<file path="config.mk">
export PLATFORM = ihp-sg13g2
export DESIGN_NAME = mem_ctrl
export DESIGN_NICKNAME = d
export VERILOG_FILES = /design/src/rtl/mem_ctrl.sv
export SDC_FILE = /design/constraint.sdc
export NUM_CORES = 1
export LEC_CHECK = 0
export BUFFER_PORTS_ARGS = -buffer_cell sg13g2_buf_4
export CORE_MARGIN = 35
export CORE_UTILIZATION = 44
export CTS_CLUSTER_DIAMETER = 50
export DETAILED_ROUTE_END_ITERATION = 6
export PLACE_DENSITY = 0.85
export SLEW_MARGIN = 20
export SYNTH_ARGS = -nofsm -noshare
export SYNTH_HDL_FRONTEND = slang
export SYNTH_SLANG_ARGS = --single-unit
</file>
<file path="constraint.sdc">
create_clock -name clk -period 1.9 [get_ports clk]
set_input_delay 0.38 -clock clk [delete_from_list [all_inputs] [get_ports clk]]
set_output_delay 0.38 -clock clk [all_outputs]
set_load 0.01 [all_outputs]
</file>
<file path="src/rtl/mem_ctrl.sv">
// mem_ctrl: sequences a single-port synchronous RAM (one-cycle registered read)
// for single-word and incrementing-burst load/store requests from the CPU.
module mem_ctrl #(
    parameter int unsigned ADDR_W = 9,
    parameter int unsigned DATA_W = 32,
    parameter int unsigned LEN_W  = 3
) (
    input  logic              clk,
    input  logic              clr,
    input  logic              start,
    input  logic              rw,
    input  logic [ADDR_W-1:0] addr_in,
    input  logic [LEN_W-1:0]  burst_len,
    input  logic [DATA_W-1:0] wdata,
    output logic              wnext,
    output logic              busy,
    output logic [DATA_W-1:0] rdata,
    output logic              rdata_valid,
    output logic              done,
    output logic              mem_read,
    output logic              mem_write,
    output logic [ADDR_W-1:0] mem_addr,
    output logic [DATA_W-1:0] mem_wdata,
    input  logic [DATA_W-1:0] mem_rdata
);

    typedef enum logic [1:0] {
        ST_IDLE     = 2'd0,
        ST_READ     = 2'd1,
        ST_RD_DRAIN = 2'd2,
        ST_WRITE    = 2'd3
    } state_t;

    state_t              r_state;
    logic [LEN_W-1:0]    r_rem;
    logic                r_mem_read;
    logic                r_mem_write;
    logic [ADDR_W-1:0]   r_mem_addr;
    logic [DATA_W-1:0]   r_mem_wdata;
    logic [DATA_W-1:0]   r_rdata;
    logic                r_rdata_valid;
    logic                r_done;
    // RAM sampled a read at the previous edge, so data_out now holds a requested word
    logic                r_ram_vld;

    state_t              w_state_nxt;
    logic [LEN_W-1:0]    w_rem_nxt;
    logic                w_mem_read_nxt;
    logic                w_mem_write_nxt;
    logic [ADDR_W-1:0]   w_mem_addr_nxt;
    logic [DATA_W-1:0]   w_mem_wdata_nxt;
    logic [DATA_W-1:0]   w_rdata_nxt;
    logic                w_rdata_valid_nxt;
    logic                w_done_nxt;
    logic                w_ram_vld_nxt;
    logic                w_rem_nz;

    assign w_rem_nz = (r_rem != LEN_W'(0));

    // Next-state and next-output logic for the access sequencer
    always_comb begin
        w_state_nxt       = r_state;
        w_rem_nxt         = r_rem;
        w_mem_read_nxt    = r_mem_read;
        w_mem_write_nxt   = r_mem_write;
        w_mem_addr_nxt    = r_mem_addr;
        w_mem_wdata_nxt   = r_mem_wdata;
        w_rdata_nxt       = r_rdata;
        w_rdata_valid_nxt = 1'b0;
        w_done_nxt        = 1'b0;
        w_ram_vld_nxt     = r_mem_read;

        case (r_state)
            ST_IDLE: begin
                if (start) begin
                    w_mem_addr_nxt = addr_in;
                    w_rem_nxt      = burst_len;
                    if (rw) begin
                        w_mem_write_nxt = 1'b1;
                        w_mem_wdata_nxt = wdata;
                        w_state_nxt     = ST_WRITE;
                    end else begin
                        w_mem_read_nxt = 1'b1;
                        w_state_nxt    = ST_READ;
                    end
                end
            end
            ST_READ: begin
                if (r_ram_vld) begin
                    w_rdata_nxt       = mem_rdata;
                    w_rdata_valid_nxt = 1'b1;
                end
                if (w_rem_nz) begin
                    w_mem_addr_nxt = r_mem_addr + ADDR_W'(1);
                    w_rem_nxt      = r_rem - LEN_W'(1);
                end else begin
                    w_mem_read_nxt = 1'b0;
                    w_state_nxt    = ST_RD_DRAIN;
                end
            end
            ST_RD_DRAIN: begin
                w_rdata_nxt       = mem_rdata;
                w_rdata_valid_nxt = 1'b1;
                w_done_nxt        = 1'b1;
                w_state_nxt       = ST_IDLE;
            end
            ST_WRITE: begin
                if (w_rem_nz) begin
                    w_mem_addr_nxt  = r_mem_addr + ADDR_W'(1);
                    w_mem_wdata_nxt = wdata;
                    w_rem_nxt       = r_rem - LEN_W'(1);
                end else begin
                    w_mem_write_nxt = 1'b0;
                    w_done_nxt      = 1'b1;
                    w_state_nxt     = ST_IDLE;
                end
            end
            default: begin
                w_state_nxt     = ST_IDLE;
                w_mem_read_nxt  = 1'b0;
                w_mem_write_nxt = 1'b0;
            end
        endcase
    end

    // State and registered outputs; reset aborts any burst immediately
    always_ff @(posedge clk or posedge clr) begin
        if (clr) begin
            r_state       <= ST_IDLE;
            r_rem         <= '0;
            r_mem_read    <= 1'b0;
            r_mem_write   <= 1'b0;
            r_mem_addr    <= '0;
            r_mem_wdata   <= '0;
            r_rdata       <= '0;
            r_rdata_valid <= 1'b0;
            r_done        <= 1'b0;
            r_ram_vld     <= 1'b0;
        end else begin
            r_state       <= w_state_nxt;
            r_rem         <= w_rem_nxt;
            r_mem_read    <= w_mem_read_nxt;
            r_mem_write   <= w_mem_write_nxt;
            r_mem_addr    <= w_mem_addr_nxt;
            r_mem_wdata   <= w_mem_wdata_nxt;
            r_rdata       <= w_rdata_nxt;
            r_rdata_valid <= w_rdata_valid_nxt;
            r_done        <= w_done_nxt;
            r_ram_vld     <= w_ram_vld_nxt;
        end
    end

    // Write burst asks for the next word while words remain
    assign wnext       = (r_state == ST_WRITE) && w_rem_nz;
    assign busy        = (r_state != ST_IDLE);
    assign rdata       = r_rdata;
    assign rdata_valid = r_rdata_valid;
    assign done        = r_done;
    assign mem_read    = r_mem_read;
    assign mem_write   = r_mem_write;
    assign mem_addr    = r_mem_addr;
    assign mem_wdata   = r_mem_wdata;

endmodule

</file>
# Word level (Yosys, flattened, before mapping)
# Cells that the tools add are included.
[classes]
n_addsub = 2
n_eq_ne = 11
mux = 28
reduce_logical = 15
[op_table]
columns = ["cell", "count"]
rows = [
  ["$mux W32", 4],
  ["$pmux W32 S2", 2],
  ["$mux W9", 2],
  ["$pmux W9 S2", 1],
  ["$ne A2 B2 Y1 const B", 7],
  ["$reduce_and A4 Y1", 3],
  ["$reduce_bool A2 Y1", 5],
  ["$add A9 B1 Y9 const B", 1],
  ["$mux W2", 4],
  ["$pmux W1 S2", 4],
  ["$pmux W2 S4", 1],
  ["$mux W1", 7],
  ["$mux W3", 2],
  ["$pmux W3 S2", 1],
  ["$reduce_and A3 Y1", 2],
  ["$eq A2 B2 Y1 const B", 2],
  ["$reduce_bool A3 Y1", 1],
  ["$sub A3 B1 Y3 const B", 1],
  ["$eq A2 B1 Y1 const B", 1],
  ["$logic_not A2 Y1", 1],
  ["$ne A2 B1 Y1 const B", 1],
  ["$reduce_and A2 Y1", 1],
  ["$reduce_or A2 Y1", 1],
  ["$logic_and A1 B1 Y1", 1],
]
[totals]
reg_bits = 83
in_bits = 80
output_inout_bits = 79
elab_cells = 66

# Depth between registers and ports, before layout
# Gate-level depths: netlist of the first run.
[depth]
depth_word = 4
mapped_depth = 7
ltp_nobuf = 5

# Worst setup path before layout of the first run
# No wires, ideal clock.
[synth_path]
kind = "input port to flip-flop"
from = "in start"
to = "reg r_mem_addr[2], in the netlist mem_addr[2]"
setup_ps = 122
t_arrival_ps = 998
required_ps = 1778
path_slack_ps = 780
cell_stages = 4
path_buffers = 1
path_cell_list = "nor2b_1 > mux2_1 > buf_2 > mux2_1"
[synth_between]
elab_chain_len = 2
[synth_lines]
columns = ["item", "line_no", "rtl"]
rows = [
  ["start, declared", "10", "input logic start,"],
  ["$ne A2 B2 Y1 (no source line)", "-", ""],
  ["$reduce_and A3 Y1 (no source line)", "-", ""],
  ["end signal, assigned", "144", "r_mem_addr <= w_mem_addr_nxt;"],
  ["end, declared", "38", "logic [ADDR_W-1:0] r_mem_addr;"],
]
# No other way between the ends.
# A chain may end at the register's enable or synchronous reset.

# Final worst setup path of the first run
[layout_path]
from = "reg r_state[0]"
to = "out busy"
[layout_between]
elab_chain_len = 1
[layout_lines]
columns = ["item", "line_no", "rtl"]
rows = [
  ["start, declared", "34", "state_t r_state;"],
  ["start signal, assigned", "140", "r_state <= w_state_nxt;"],
  ["$reduce_bool A2 Y1", "155", "assign busy = (r_state != ST_IDLE);"],
  ["end, declared", "16", "output logic busy,"],
]
# No other way between the ends.

==> summary.md, run 1 <==
| Metric | Value |
|---|---|
| Outcome | `finished with violations` |
| Failing checks | `max-fanout violations` |
| Total negative setup slack | `0 ns` |
| Placed cell count | `425` |
| Final worst path period need | `1.53 ns` |
| Syn nets | `330` |
| Max Cap Viol | `0` |
| Highest Clock Rate | `653 MHz` |
| Predominant post-synthesis flop cell | `dfrbpq_1` |
| Crit path DAT | `1.15 ns` |
| Yosys warnings | `1` |
| Mux contribution to synthesized area | `0.193` |
| Routed vias | `2528` |
| Chip Width | `190 um` |
| Crit share post-route | `0.806` |
| Worst-case clock buffer depth | `2` |
| Worst skew pair latency | `0.33 ns` |
| First-pass GRT wire length | `23.1 mm` |
| WHS Endpoint | `rdata[0]` |
| Row Count | `30` |
| CP peak stage delay | `0.26 ns` |
| I/O pin cnt | `159` |
| Post-CTS Resized | `0` |
| Final non-filler cell total | `455` |
| Max-slew violations | `0` |
| H-tree lvl count | `4` |
| Largest family of logic cells by synthesized area | `multiplexers` |
| Setup WS pre-CTS | `0.474 ns` |
| Synth top area cells | `dfrbpq_1 64%, mux2_1 19%, a21oi_1 3.0%` |
| Vias/cell | `5.56` |
| Initial DRC Count | `153` |
| Pwr/cell area | `880 nW/um^2` |
| Core area | `13600 sq um` |
| Number of max-fanout violations in the final report | `1` |
| Post-CTS Setup Bufs | `0` |
| Switch share | `0.248` |
| Worst hold start | `mem_rdata[0]` |
| Distinct cell type count after synthesis | `25` |
| Worst EP required | `1.52 ns` |
| GR Util All Layers | `0.0600` |
| Final setup margin | `0.368 ns` |
| R2r startpoint | `r_rem[0]` |
| Yosys top cell area share | `0.644` |
| Post-synthesis compound-gate area fraction | `0.0658` |
| Layout area overhead | `43.4%` |
| Post-route ant nets | `0` |
| Cells on worst reg2reg path | `5` |
| DRT Pass-1 Iters | `4` |
| FF-to-FF End | `mem_wdata[0]` |
| Hold Crit Class | `in2reg` |
| Part of the power in registers | `0.498` |
| Max-slew headroom | `0.874` |
| N_taps | `0` |
| Post-DP HPWL | `14.1 mm` |
| Drt wl/cell | `35.9 um` |
| Synth Cell Area | `6310 sq um` |
| Die H | `190 um` |
| GPL Wtd Cong | `0.579` |
| Final setup fails | `0` |
| Initial Utilization | `0.466` |
| Synthesis-stage register bit count | `83` |
| Clock power frac | `0.139` |
| Clock Skew | `0.00266 ns` |
| Die area | `36000 sq um` |
| WL final | `16.4 mm` |
| Layout Nets | `524` |
| TritonCTS Buffers | `17` |
| CP max FO | `8` |
| Type of the worst setup path | `reg2out` |
| Sequential share of the synthesized area | `0.644` |
| Worst path slowest cell | `nor2_1` |
| Antenna violations before repair | `0` |
| CTS tree | `done` |
| Startpoint types | `flip-flop` |
| Leakage | `0.371 uW` |
| Vias in the first global route | `2825` |
| Worst hold stages | `2` |
| Logic pwr share | `0.363` |
| ANT cells | `0` |
| Worst-Margin Slew | `0.317 ns` |
| Fin. Hold Viols | `0` |
| P_int | `5980 uW` |
| Total Power | `7960 uW` |
| Largest net degree at the start of global routing | `17` |
| R2R setup slack | `0.48 ns` |
| PortBufs | `158` |
| Remaining routing DRC violations | `0` |
| Fillers | `596` |
| Total gr overflow | `0` |
| Worst path cell trace | `nor2_1, inv_1, buf_4` |
| RSZ-0062 raised after global routing | `false` |
| Area leader, netlist | `dfrbpq_1` |
| Peak supply drop | `0.0125 V` |
| Num Clock Sinks | `83` |
| Clk slew on worst S/H paths | `0.04 ns` |
| Worst setup EP type | `output pin` |
| Post-synthesis xor/xnor area fraction | `0.00460` |
| NetSw | `1980 uW` |
| Share of post-route cells with drive strength above 1 | `0.393` |
| Simple-Gate Fraction of Synth Area | `0.0446` |
| Synthesized area per cell | `25.2 sq um` |
| Clock Tree Root | `buf_4` |
| CTS Hold Buffers Added | `0` |
| Post-synthesis cell count | `250` |
-- cell type report --
class                   count  area, sq um  area share
flip-flops and latches     83         4070       0.449
repair buffers            190         2530       0.280
multi-input cells         144         1940       0.215
clock buffers              17          392      0.0433
clock inverters            13         70.8     0.00782
inverters                   8         45.4     0.00501
-- worst max-delay path by stage --
| stage | slack, ns | cells after the start | end | from |
|---|---|---|---|---|
| finish | 0.37 | 3 | busy | r_state[0] |
| detailed placement | 0.47 | 5 | mem_wdata[0] | r_rem[0] |
| CTS | 0.37 | 3 | busy | r_state[0] |
| global placement | 0.52 | 5 | mem_wdata[25] | r_rem[0] |
| global route | 0.29 | 3 | busy | r_state[0] |
| floorplan | 0.59 | 1 | done | clr |
-- worst max-delay path, delay by kind of cell, from the launching register on --
family / cells / cell delay [ns]
flip-flops: 1 / 0.23
AND/OR/NAND/NOR: 1 / 0.26
buffers and inverters: 2 / 0.34
-- power groups by stage --
stage,clock [uW],sequential (uW),combinational (uW)
after detailed placement,0,3990,2950
final,1110,3960,2890
after CTS,1130,3970,2960
after floorplan,0,4040,1550
after global routing,1190,4040,3130
after global placement,0,3970,2880
-- stage by stage --
step	hold slack, ns	cell area, sq um	utilization
final	0.240	9050	0.667
after global placement	0.229	8580	0.633
after detailed placement	0.240	8580	0.633
after CTS	0.224	9050	0.667
after floorplan	0.237	6310	-
after global routing	0.210	9050	0.667
-- cell usage after synthesis (2+ instances only) --
cell	instances
a21oi_1	21
a22oi_1	2
and3_1	2
buf_1	3
buf_16	3
buf_2	7
dfrbpq_1	83
inv_1	8
mux2_1	67
nand2_1	5
nand2b_1	2
nand3_1	5
nand4_1	4
nor2_1	6
o21ai_1	21
xnor2_1	2
-- cell usage in the layout, fill, tap and decap left out, types with 2 or more instances in the layout --
| master | count |
|---|---|
| buf_4 | 159 |
| dfrbpq_1 | 83 |
| mux2_1 | 67 |
| buf_1 | 29 |
| o21ai_1 | 21 |
| a21oi_1 | 21 |
| inv_1 | 20 |
| buf_8 | 16 |
| nor2_1 | 6 |
| nand3_1 | 5 |
| nand2_1 | 5 |
| nand4_1 | 4 |
| buf_2 | 3 |
| and3_1 | 2 |
| nand2b_1 | 2 |
| a22oi_1 | 2 |
| xnor2_1 | 2 |
-- sequential cells by signal, summed over array words and instances, names as in the netlist --
name	cells
done	1
mem_addr	9
mem_read	1
mem_wdata	32
mem_write	1
r_ram_vld	1
r_rem	3
r_state	2
rdata	32
rdata_valid	1
-- cell families after synthesis --
family	after synthesis
xor gates and xnor gates	2
DFF	83
muxes	67
AOI/OAI and AO/OA	45
buffers and inverters	23
and+or+nand+nor	30
-- routing by layer --
metal   GRT usage  share of wire  up-vias  routed length, um
Metal1          -              -     1355                  -
Metal2      0.142           0.53     1148               8650
Metal3      0.101           0.46       25               7540
Metal4    0.00108         0.0099        0                162
Metal5          0              0        -                  0
(Power assumes the default switching activity.)
==> run 2, diff against run 1 <==
==> constraint.sdc (replaced) <==
create_clock -name clk -period 1.4 [get_ports clk]
set_input_delay 0.28 -clock clk [delete_from_list [all_inputs] [get_ports clk]]
set_output_delay 0.28 -clock clk [all_outputs]
set_load 0.01 [all_outputs]
==> run 2 against run 1 <==
Effect of this change: the run still ends with max-fanout violations unresolved; first-iteration DRC count rose by 5.9%; total power is 38% higher; clock power up 36%; clock skew up 0.0019 ns; non-clock buffer count is 8 higher; core utilization is 1.0 points higher; register-to-register slack got worse by 0.40 ns; critical endpoint is now mem_wdata[0]; largest power group unchanged; highest routed layer unchanged.
==> summary.md, run 2 (same netlist as run 1, synthesis figures left out) <==
| Metric | Value |
|---|---|
| Outcome | `finished with violations` |
| Failing checks | `max-fanout violations` |
| GR Util All Layers | `0.0624 (+0.00237)` |
| H-tree lvl count | `4 (unchanged)` |
| I/O pin cnt | `159 (unchanged)` |
| Type of the worst setup path | `reg2reg` |
| Total gr overflow | `0 (unchanged)` |
| Initial Utilization | `0.466 (unchanged)` |
| Commonest non-fill, non-tap cell in the layout | `buf_4` |
| Worst path cell trace | `buf_1, and3_1, nand2b_1, buf_4, buf_1, mux2_1` |
| First-pass GRT wire length | `24.1 mm (+4.0%)` |
| Largest net degree at the start of global routing | `17 (unchanged)` |
| Worst-Margin Slew | `0.313 ns (-0.00420 ns)` |
| Worst skew pair latency | `0.33 ns (about the same)` |
| Setup WS pre-CTS | `0.0563 ns (-0.417 ns)` |
| Num Clock Sinks | `83 (unchanged)` |
| Clock Skew | `0.00460 ns (+0.00194 ns)` |
| Routed vias | `2573 (+1.8%)` |
| Worst EP required | `1.61 ns (+0.09 ns)` |
| Final worst path period need | `1.32 ns` |
| GPL Wtd Cong | `0.569 (-1.6%)` |
| ANT cells | `0 (unchanged)` |
| Cell mode on critical path | `buf_1` |
| Die area | `36000 sq um (unchanged)` |
| Crit path DAT | `1.53 ns (+0.38 ns)` |
| Antenna violations before repair | `0 (unchanged)` |
| R2r startpoint | `r_state[0]` |
| FF-to-FF End | `mem_wdata[0]` |
| Chip Width | `190 um (unchanged)` |
| CP max FO | `8 (unchanged)` |
| Worst hold start | `wdata[29]` |
| Max Cap Viol | `0 (unchanged)` |
| NetSw | `2750 uW (+39%)` |
| Part of the power in registers | `0.490 (-0.008)` |
| Final setup fails | `0 (unchanged)` |
| P_int | `8250 uW (+38%)` |
| R2R setup slack | `0.08 ns (-0.40 ns)` |
| Logic pwr share | `0.373 (+0.010)` |
| Post-DP HPWL | `14.5 mm (+3.1%)` |
| Crit share post-route | `0.943` |
| Vias in the first global route | `2876 (+1.8%)` |
| Worst hold stages | `2 (unchanged)` |
| Row Count | `30 (unchanged)` |
| Final setup margin | `0.0795 ns (-0.288 ns)` |
| Layout area overhead | `45.5%` |
| Total negative setup slack | `0 ns (unchanged)` |
| Clk slew on worst S/H paths | `0.04 ns (about the same)` |
| CP peak stage delay | `0.24 ns (-0.02 ns)` |
| Cells on worst reg2reg path | `6 (+1)` |
| Fin. Hold Viols | `0 (unchanged)` |
| Core area | `13600 sq um (unchanged)` |
| Drt wl/cell | `36.6 um (+1.8%)` |
| Die H | `190 um (unchanged)` |
| Worst-case clock buffer depth | `2 (unchanged)` |
| WHS Endpoint | `mem_wdata[29]` |
| Max-slew headroom | `0.875 (+0.00168)` |
| Max-slew violations | `0 (unchanged)` |
| Hold Crit Class | `in2reg` |
| Worst setup EP type | `flip-flop` |
| WHS | `0.139 ns (-0.100 ns)` |
| Most frequent cells in the layout | `161 x buf_4, 83 x dfrbpq_1, 67 x mux2_1, 27 x buf_1` |
| Pwr/cell area | `1200 nW/um^2 (+36%)` |
| Layout Nets | `532 (+1.5%)` |
| CTS tree | `done` |
| N_taps | `0 (unchanged)` |
| Placed cell count | `430 (+1.2%)` |
| Startpoint types | `flip-flop` |
| WL final | `16.9 mm (+3.6%)` |
| Clock power frac | `0.137 (-0.002)` |
| Final non-filler cell total | `463 (+1.8%)` |
| Highest Clock Rate | `757 MHz` |
| Leakage | `0.363 uW (-2.3%)` |
| Worst path slowest cell | `dfrbpq_1` |
| Share of post-route cells with drive strength above 1 | `0.413 (+0.0191)` |
| Vias/cell | `5.56 (about the same)` |
| Remaining routing DRC violations | `0 (unchanged)` |
| Number of max-fanout violations in the final report | `1 (unchanged)` |
| RSZ-0062 raised after global routing | `false` |
| Initial DRC Count | `162 (+5.9%)` |
| PortBufs | `158 (unchanged)` |
| Fillers | `598 (+0.34%)` |
| DRT Pass-1 Iters | `4 (unchanged)` |
| CTS Hold Buffers Added | `0 (unchanged)` |
| Peak supply drop | `0.0143 V (+14%)` |
| TritonCTS Buffers | `17 (unchanged)` |
| Clock Tree Root | `buf_4` |
| Post-route ant nets | `0 (unchanged)` |
| Switch share | `0.250 (+0.00155)` |
run 2: changes by cell type in the layout (fill, tap and decap cells not counted):
| cell | delta |
|---|---|
| nor2_1 | -1 |
| buf_8 | +3 |
| buf_1 | -2 |
| inv_2 | +1 |
| buf_4 | +2 |
| buf_2 | +5 |
| nor2_2 | +1 |
| inv_1 | -1 |
run 2: repair_timing:
item                       in CTS  in global routing
gates resized for setup         2                  2
pin swaps                       0                  1
setup endpoints to repair       1                 26
setup buffers                   0                  3
run 2: power by group through the flow:
| stage | logic (uW) | registers, uW | clock network [uW] |
|---|---|---|---|
| 2_1_floorplan | 2100 | 5480 | 0 |
| 3_3_place_gp | 3990 | 5390 | 0 |
| 3_5_place_dp | 4140 | 5420 | 0 |
| 4_1_cts | 4150 | 5400 | 1550 |
| 5_1_grt | 4440 | 5500 | 1640 |
| 6_report | 4100 | 5390 | 1510 |
run 2: final cells by class:
class / count / area [sq um] / area share
clock buffers: 17 / 392 / 0.0427
clock inverters: 13 / 70.8 / 0.00771
inverters: 8 / 47.2 / 0.00514
multi-input cells: 144 / 1950 / 0.212
flip-flops and latches: 83 / 4070 / 0.443
repair buffers: 198 / 2660 / 0.290
run 2: stage by stage:
| stage | utilization | total power, uW | cell area, sq um |
|---|---|---|---|
| after floorplan | - | 7590 | 6310 |
| after global placement | 0.640 | 9380 | 8670 |
| after detailed placement | 0.640 | 9550 | 8670 |
| after CTS | 0.674 | 11100 | 9140 |
| after global routing | 0.678 | 11600 | 9180 |
| final | 0.678 | 11000 | 9180 |
run 2: metal layers:
| layer | wire (um) | track usage | part of all wire |
|---|---|---|---|
| Metal2 | 8960 | 0.148 | 0.53 |
| Metal3 | 7870 | 0.106 | 0.46 |
| Metal4 | 108 | 0 | 0.0064 |
| Metal5 | 0 | 0 | 0 |
run 2: worst max-delay path by stage:
stage	start	end	slack [ns]	cells after the start
finish	r_state[0]	mem_wdata[0]	0.08	6
global route	r_state[0]	mem_wdata[0]	0.02	6
CTS	r_state[0]	busy	0.02	5
detailed placement	r_state[1]	rdata[14]	0.06	4
global placement	r_state[1]	rdata[11]	0.16	4
floorplan	clr	done	0.19	1
run 2: worst max-delay path, delay by kind of cell (launching register included):
family / cells / cell delay [ns]
multiplexers: 1 / 0.22
buffers and inverters: 3 / 0.51
AND/OR/NAND/NOR: 2 / 0.23
flip-flops: 1 / 0.24
